==> config.mk <==
export PLATFORM = asap7
export DESIGN_NAME = bmp_stream_processor
export DESIGN_NICKNAME = d
export VERILOG_FILES = /design/src/rtl/bmp_stream_processor.sv
export SDC_FILE = /design/constraint.sdc
export NUM_CORES = 2
export LEC_CHECK = 0
export BUFFER_PORTS_ARGS = -buffer_cell BUFx2_ASAP7_75t_R
export CORE_UTILIZATION = 50
export CORNER = BC
export DETAILED_ROUTE_END_ITERATION = 8
export PLACE_DENSITY = 0.7
export SLEW_MARGIN = 20
export SYNTH_ARGS = -nofsm -noshare
export SYNTH_HDL_FRONTEND = slang
export SYNTH_SLANG_ARGS = --single-unit
==> constraint.sdc <==
# times in ps, capacitances in fF
create_clock -name clk -period 1410 [get_ports clk]
set_clock_uncertainty 10 [all_clocks]
set_input_delay 70.5 -clock clk [delete_from_list [all_inputs] [get_ports clk]]
set_output_delay 70.5 -clock clk [all_outputs]
set_load 3 [all_outputs]
==> src/rtl/bmp_stream_processor.sv <==
`default_nettype none
// ============================================================================
// Module   : bmp_stream_processor
// Brief    : Streams a BMP file through, capturing header fields and applying
//            a per-frame saturating operation to pixel bytes.
// Revision : 1.0 - initial release
// ============================================================================
module bmp_stream_processor #(
    parameter int DATA_WIDTH = 32,
    parameter int COLOR_SIZE = 8,
    parameter int HDR_BYTES  = 54
) (
    input  logic                  clk,
    input  logic                  rst_n,
    input  logic [1:0]            slv0_mode,
    input  logic [COLOR_SIZE-1:0] slv0_proc_val,
    input  logic [DATA_WIDTH-1:0] slv0_data,
    input  logic                  slv0_data_valid,
    output logic                  slv0_ready,
    output logic [DATA_WIDTH-1:0] mstr0_data,
    output logic                  mstr0_data_valid,
    input  logic                  mstr0_ready,
    output logic                  mstr0_cmplt,
    output logic [31:0]           hdr_file_size,
    output logic [31:0]           hdr_data_pos,
    output logic [31:0]           hdr_width,
    output logic [31:0]           hdr_height,
    output logic [15:0]           hdr_bpp,
    output logic                  hdr_valid
);

    localparam int          c_lanes     = DATA_WIDTH / 8;
    localparam logic [31:0] c_lane_step = 32'(c_lanes);
    localparam logic [31:0] c_hdr_min   = 32'(HDR_BYTES);

    localparam logic [1:0] c_st_idle   = 2'd0;
    localparam logic [1:0] c_st_header = 2'd1;
    localparam logic [1:0] c_st_pixel  = 2'd2;
    localparam logic [1:0] c_st_last   = 2'd3;

    logic [1:0]            r_state;
    logic [31:0]           r_bcnt;
    logic [1:0]            r_mode;
    logic [COLOR_SIZE-1:0] r_val;
    logic                  r_fs_ok;
    logic                  r_run;

    logic                  w_acc;
    logic                  w_idle;
    logic [31:0]           w_base;
    logic [31:0]           w_bcnt_nxt;
    logic [1:0]            w_mode;
    logic [COLOR_SIZE-1:0] w_val;
    logic [31:0]           w_idx [c_lanes];
    logic [31:0]           w_fs;
    logic [31:0]           w_dp;
    logic [31:0]           w_wd;
    logic [31:0]           w_ht;
    logic [15:0]           w_bpp;
    logic                  w_fs_ok;
    logic                  w_hvalid;
    logic                  w_end;
    logic [31:0]           w_pix_start;
    logic [DATA_WIDTH-1:0] w_proc;

    function automatic logic [COLOR_SIZE-1:0] apply_op(
        input logic [1:0]            mode,
        input logic [COLOR_SIZE-1:0] p,
        input logic [COLOR_SIZE-1:0] v
    );
        logic [COLOR_SIZE:0] sum;
        logic [COLOR_SIZE:0] dif;
        sum = {1'b0, p} + {1'b0, v};
        dif = {1'b0, p} - {1'b0, v};
        case (mode)
            2'b00:   apply_op = p;
            2'b01:   apply_op = sum[COLOR_SIZE] ? '1 : sum[COLOR_SIZE-1:0];
            2'b10:   apply_op = dif[COLOR_SIZE] ? '0 : dif[COLOR_SIZE-1:0];
            default: apply_op = (p >= v) ? '1 : '0;
        endcase
    endfunction

    assign slv0_ready = r_run && (r_state != c_st_last) && (!mstr0_data_valid || mstr0_ready);
    assign w_acc      = slv0_data_valid && slv0_ready;
    assign w_idle     = (r_state == c_st_idle);
    assign w_base     = w_idle ? 32'd0 : r_bcnt;
    assign w_bcnt_nxt = w_base + c_lane_step;
    assign w_mode     = w_idle ? slv0_mode : r_mode;
    assign w_val      = w_idle ? slv0_proc_val : r_val;

    // Header fields merged with this beat's bytes, so a field completed in
    // the current beat already governs that beat's own pixel bytes.
    always_comb begin
        w_fs     = w_idle ? 32'd0 : hdr_file_size;
        w_dp     = w_idle ? 32'd0 : hdr_data_pos;
        w_wd     = w_idle ? 32'd0 : hdr_width;
        w_ht     = w_idle ? 32'd0 : hdr_height;
        w_bpp    = w_idle ? 16'd0 : hdr_bpp;
        w_fs_ok  = !w_idle && r_fs_ok;
        w_hvalid = !w_idle && hdr_valid;
        for (int i = 0; i < c_lanes; i++) begin
            for (int k = 0; k < 4; k++) begin
                if (w_idx[i] == 32'(2 + k))  w_fs[8*k +: 8] = slv0_data[8*i +: 8];
                if (w_idx[i] == 32'(10 + k)) w_dp[8*k +: 8] = slv0_data[8*i +: 8];
                if (w_idx[i] == 32'(18 + k)) w_wd[8*k +: 8] = slv0_data[8*i +: 8];
                if (w_idx[i] == 32'(22 + k)) w_ht[8*k +: 8] = slv0_data[8*i +: 8];
            end
            for (int k = 0; k < 2; k++) begin
                if (w_idx[i] == 32'(28 + k)) w_bpp[8*k +: 8] = slv0_data[8*i +: 8];
            end
            if (w_idx[i] == 32'd5)  w_fs_ok  = 1'b1;
            if (w_idx[i] == 32'd29) w_hvalid = 1'b1;
        end
    end

    // Overshoot also counts as end so a malformed size can never stall the block.
    assign w_end       = w_fs_ok && (w_fs <= w_bcnt_nxt);
    assign w_pix_start = (w_dp > c_hdr_min) ? w_dp : c_hdr_min;

    for (genvar i = 0; i < c_lanes; i++) begin : g_lane
        logic [7:0] w_in;
        assign w_idx[i] = w_base + 32'(i);
        assign w_in     = slv0_data[8*i +: 8];
        assign w_proc[8*i +: 8] = (w_fs_ok && (w_idx[i] >= w_fs)) ? 8'h00 :
                                  (w_idx[i] < w_pix_start)        ? w_in  :
                                  apply_op(w_mode, w_in, w_val);
    end

    always_ff @(posedge clk or negedge rst_n) begin
        if (!rst_n) begin
            r_state          <= c_st_idle;
            r_bcnt           <= 32'd0;
            r_mode           <= 2'b00;
            r_val            <= '0;
            r_fs_ok          <= 1'b0;
            r_run            <= 1'b0;
            hdr_file_size    <= 32'd0;
            hdr_data_pos     <= 32'd0;
            hdr_width        <= 32'd0;
            hdr_height       <= 32'd0;
            hdr_bpp          <= 16'd0;
            hdr_valid        <= 1'b0;
            mstr0_data       <= '0;
            mstr0_data_valid <= 1'b0;
            mstr0_cmplt      <= 1'b0;
        end else begin
            r_run <= 1'b1;
            if (w_acc) begin
                r_bcnt        <= w_bcnt_nxt;
                r_mode        <= w_mode;
                r_val         <= w_val;
                r_fs_ok       <= w_fs_ok;
                hdr_file_size <= w_fs;
                hdr_data_pos  <= w_dp;
                hdr_width     <= w_wd;
                hdr_height    <= w_ht;
                hdr_bpp       <= w_bpp;
                hdr_valid     <= w_hvalid;
                if (w_end) begin
                    r_state <= c_st_last;
                end else if (w_idle) begin
                    r_state <= c_st_header;
                end else if ((r_state == c_st_header) && w_hvalid && (w_bcnt_nxt >= w_dp)) begin
                    r_state <= c_st_pixel;
                end
            end else if ((r_state == c_st_last) && mstr0_data_valid && mstr0_ready) begin
                r_state <= c_st_idle;
            end

            if (!mstr0_data_valid || mstr0_ready) begin
                mstr0_data_valid <= w_acc;
                mstr0_cmplt      <= w_acc && w_end;
                if (w_acc) begin
                    mstr0_data <= w_proc;
                end
            end
        end
    end

endmodule
`default_nettype wire
Word-level counts from Yosys, hierarchy flattened. Index checks and enable logic that the tools add are counted.

Add/sub/neg operators: 12. Order comparisons: 15. Eq/ne operators: 78. Muxes and demuxes: 117. Reductions and logical operators: 43.

Operators with widths (number): equality test 32 x 5 -> 1 bit, second input constant (40); two-way mux 8 bit (93); equality test 32 x 4 -> 1 bit, second input constant (16); equality test 32 x 2 -> 1 bit, second input constant (8); equality test 32 x 3 -> 1 bit, second input constant (8); greater-or-equal comparator 32 bit (5); two-way mux 32 bit (5); less-than comparator 32 bit (4); one-hot mux 8 bit (3 select lines) (4); adder 32 x 2 -> 32 bit, second input constant (2); nonzero test 5 bit (10); adder 8 x 8 -> 9 bit (4); subtractor 8 x 8 -> 9 bit (4); adder 32 x 1 -> 32 bit, second input constant (1); adder 32 x 3 -> 32 bit, second input constant (1); greater-or-equal comparator 8 bit (4); > comparator 32 x 6 -> 1 bit, second input constant (1); <= comparator 32 bit (1); AND reduction 2 bit (12); two-way mux 16 bit (1); logical AND 1 bit (15); two-way mux 2 bit (6); two-way mux 1 bit (8); equality test 2 x 1 -> 1 bit, second input constant (2); other kinds (7) (10).

Flip-flop bits (word level): 225. Bits of input ports: 46. Output and inout bits: 180.

Longest topological paths before layout.
Depth in word-level cells: 13. Gate-level depth with buffers: 31. Depth with buffers taken out: 21.

Worst setup path after synthesis. OpenSTA, ideal clock, no wires.

Path kind: register -> register. From: register r_state[1]. To: register mstr0_data[16]. Library setup time: 5.7 ps. Arrival: 638.4 ps. Data required time: 1394.3 ps. Path slack: 755.9 ps. Stages on the path, launching flop included: 31. Buffers on the path: 10. Cells stage by stage: DFFASRHQNx1 BUFx6f BUFx4f NAND2x1 BUFx2 BUFx2 BUFx2 BUFx2 BUFx2 BUFx2 BUFx2 NOR2x1 AOI21x1 BUFx2 AND2x2 MAJx2 FAx1 INVx1 FAx1 INVx1 FAx1 INVx1 FAx1 INVx1 FAx1 MAJx2 AND2x2 OA21x2 OA222x2 OR3x1 AO32x1.

Longest elaborated chain between the ends: 12.

RTL lines: from (decl) (line 41) `logic [1:0] r_state;`; from (signal assigned) (line 131) `r_state <= c_st_idle;`; from (signal assigned) (line 160) `r_state <= c_st_last;`; from (signal assigned) (line 162) `r_state <= c_st_header;`; zero test 2 bit (line 85) `assign w_idle = (r_state == c_st_idle);`; two-way mux 32 bit (line 86) `assign w_base = w_idle ? 32'd0 : r_bcnt;`; adder 32 x 1 -> 32 bit or equality test 32 x 4 -> 1 bit (tied branches) (line 122, 104); equality test 32 x 4 -> 1 bit or two-way mux 8 bit (tied branches) (line 104) `if (w_idx[i] == 32'(10 + k)) w_dp[8*k +: 8] = slv0_data[8*i +: 8];`; two-way mux 8 bit (3 in a row) (line 104); > comparator 32 x 6 -> 1 bit (line 118) `assign w_pix_start = (w_dp > c_hdr_min) ? w_dp : c_hdr_min;`; two-way mux 32 bit (line 118); less-than comparator 32 bit (line 125) `(w_idx[i] < w_pix_start) ? w_in :`; two-way mux 8 bit (line 125); two-way mux 8 bit (line 124) `assign w_proc[8*i +: 8] = (w_fs_ok && (w_idx[i] >= w_fs)) ? 8'h00 :`; to (signal assigned) (line 174) `mstr0_data <= w_proc;`; to (decl) (line 20) `output logic [DATA_WIDTH-1:0] mstr0_data,`.

Parallel ways exist; a longest one is shown, timed or not. A chain may end at the register's enable or synchronous reset.

Worst setup path after layout.
From: register r_state[0]. To: register mstr0_data[7].

The elaborated chain is that of the path after synthesis.

==> flow_summary_export.csv <==
group,metric,value,unit
synthesis,yosysSeqAreaShare,19.5,%
setup_path,cp_max_fo,51,
clocking,cts.hold.buffers_added,0,
timing,finalSetupViolCount,0,
clocking,cts.sinks,225,
final_layout,antenna-diode-count,0,
global_routing,grt_pass1_vias,33834,
route,vias,40850,
final_layout,final_common_cell,"AO21x1",
synthesis,async_flop_share,100,%
synthesis,syn_inst,3673,
floorplanning,initial_core_util,50.4,%
power,peakVddDrop,0.00201,V
final_layout,finalNetCount,3932,
timing,max_slew_margin,23.7,%
final_layout,mostFrequentLayoutCells,"372 x AO21x1, 339 x INVx1, 231 x AND2x2",
power,leakage,302,nW
clocking,cts_resized,0,
floorplanning,die_h,31.6,microns
timing,max_freq,1030,MHz
run_status,status,"complete, no violations",
synthesis,synth-main-ff-cell,"DFFASRHQNx1",
synthesis,ys_warn_count,1,
route,drtIter0Drc,1544,
timing,rsz0062_at_grt,"false",
synthesis,avgSynthCellArea,0.119,sq um
route,dr.pass1.iters,6,
setup_path,required,1455,ps
timing,worst_slew_pin_slew,244,ps
floorplanning,io_pins,226,
global_routing,grt_pass1_wl,21900,microns
clocking,cts_tree,"done",
global_routing,grt_max_degree,85,
timing,setup-tns-final,0,ps
timing,hold_viol,0,
clocking,clock_latency,74,ps
route,finalWirelength,15800,microns
floorplanning,die_width,31.6,microns
setup_path,start_kind,"flip-flop",
timing,finalCritPeriodShare,68.8,%
global_routing,grt_usage,18.0,%
synthesis,synth_cell_type_count,56,
floorplanning,die-area,998,sq um
final_layout,post-route-util,52.5,%
place,gp_congestion,0.716,
setup_path,crit_type,"reg2reg",
route,via_per_inst,9.88,
clocking,cts_setup_buffers,0,
flow_run,drv_cap,0,
floorplanning,core_area,869,sq um
place,numPortBuffers,225,
clocking,h-tree-depth,1,
timing,period_minus_slack,970,ps
synthesis,ys_ff_latch,225,
clocking,clock_path_buffers,3,
clocking,clk_pin_slew,16,ps
final_layout,area_delta_synth_final,4.17,%
global_routing,gr-total-overflow,0,
floorplanning,placementRows,109,
route,drcViolationCount,0,
clocking,clock-root-buffer,"BUFx8",
setup_path,critPathCaptureType,"flip-flop",
route,wl_per_cell,3.82,microns
timing,drv_slew,0,
setup_path,cp_data_arrival_time,1015,ps
clocking,cts_buffers,15,
min_path,hp-class,"in2async",
power,power_density,6520,nW/um^2
route,ant_nets,0,
setup_path,r2r_setup_slack,440,ps
final_layout,drive_gt1_share,38.2,%
synthesis,syn_area,438,sq um
place,hpwl,11700,microns
critical path, cell delays in order (launching register included):
cell	delay [ps]
DFFASRHQNx1	55
BUFx3	33
AND2x2	80
BUFx3	63
NOR2x1	34
OR3x1	20
AND4x1	22
AND5x1	33
AND4x1	82
AO221x1	46
OA21x2	16
AO21x1	50
OR2x2	31
NOR3x1	36
AO21x2	41
MAJx2	25
MAJx2	20
MAJx2	20
AO21x1	19
AO21x1	34
NAND2x1	36
OA21x2	22
AO32x1	18
kinds of logic after synthesis:
group / Yosys count / share of synthesized area, %
other: 1 / 0.00999
flip-flops: 225 / 19.5
buffers and inverters: 642 / 8.70
AO/OA/AOI/OAI: 1211 / 32.3
XOR/XNOR: 224 / 8.21
AND/OR/NAND/NOR: 1202 / 25.7
adder cells (fa/ha/maj): 168 / 5.60
synth_stat cells, drive strengths merged, types with 5 or more instances:
library cell | number | share of area [%]
BUF | 302 | 5.3
FA | 34 | 1.6
AO222 | 64 | 2.6
OA21 | 213 | 5.0
AO221 | 86 | 2.9
OA222 | 13 | 0.52
OA22 | 41 | 1.4
AOI21 | 58 | 1.5
OA33 | 18 | 0.60
OR5 | 23 | 0.61
NOR2 | 97 | 2.0
AO211 | 8 | 0.43
DFFASRHQN | 225 | 19
OAI22 | 24 | 0.80
AND3 | 151 | 3.0
OA31 | 6 | 0.30
OAI21 | 56 | 1.5
AO22 | 36 | 1.1
AO31 | 5 | 0.27
AND4 | 76 | 1.8
XNOR2 | 192 | 7.0
AO21 | 376 | 7.5
OA211 | 99 | 2.6
MAJ | 134 | 4.0
INV | 340 | 3.4
OR4 | 69 | 1.6
NAND2 | 213 | 4.3
NAND3 | 16 | 0.65
NOR3 | 15 | 0.58
AOI221 | 6 | 0.28
AND2 | 233 | 4.7
AOI211 | 24 | 0.96
OR3 | 150 | 3.0
XOR2 | 32 | 1.2
AND5 | 31 | 0.95
AOI22 | 12 | 0.40
AO32 | 66 | 1.8
OR2 | 128 | 2.6
through the flow:
| step | setup slack, ps | total power [W] | instance area (sq um) | hold slack, ps | std cells |
|---|---|---|---|---|---|
| floorplan | 756 | 0.00246 | 448 | 26.9 | 3898 |
| global placement | 510 | 0.00272 | 450 | 28.3 | 4106 |
| detailed placement | 505 | 0.00273 | 450 | 29.0 | 4107 |
| CTS | 499 | 0.00293 | 456 | 5.28 | 4132 |
| global route | 442 | 0.00304 | 456 | 9.41 | 4133 |
| finish | 440 | 0.00297 | 456 | 8.66 | 4133 |
final timing paths:
path	startpoint	to	cells after the start
min	rst_n	mstr0_data[8]	1
min in group clk	mstr0_ready	mstr0_data_valid	3
max in group asynchronous	rst_n	hdr_data_pos[9]	2
max reg2reg	r_state[0]	mstr0_data[7]	22
max	r_state[0]	mstr0_data[7]	22
min reg2reg	mstr0_data[30]	mstr0_data[30]	1
per-layer routing:
metal / GRT usage, % / vias to the layer above / wire length [microns]
M5: 6.87 / 46 / 1050
M3: 35.1 / 5045 / 7150
M6: 0 / 0 / 34
M1: - / 13427 / -
M4: 6.80 / 864 / 2960
M7: 0 / - / 0
M2: 39.8 / 21468 / 4590
layout make-up:
class,instances,area (sq um)
clock buffer,19,4.93
clock inverter,6,0.554
fill,4866,413
inverter,340,14.9
multi-input combinational,2805,315
sequential,225,85.3
tap,273,7.96
tie,226,9.89
timing repair buffer,239,18.0
sequential cells by signal, indices dropped and copies added, names as in the netlist, 2 cells and up:
| name | cells |
|---|---|
| hdr_bpp | 16 |
| hdr_data_pos | 32 |
| hdr_file_size | 32 |
| hdr_height | 32 |
| hdr_width | 32 |
| mstr0_data | 32 |
| r_bcnt | 32 |
| r_mode | 2 |
| r_state | 2 |
| r_val | 8 |
where the power goes:
| part | internal (W) | leakage (nW) | switching, W | total [W] |
|---|---|---|---|---|
| clock network | 0.000100 | 5.26 | 0.0000961 | 0.000196 |
| logic | 0.00114 | 272 | 0.00125 | 0.00238 |
| registers | 0.000317 | 24.7 | 0.0000760 | 0.000393 |
(Power assumes the default switching activity.)
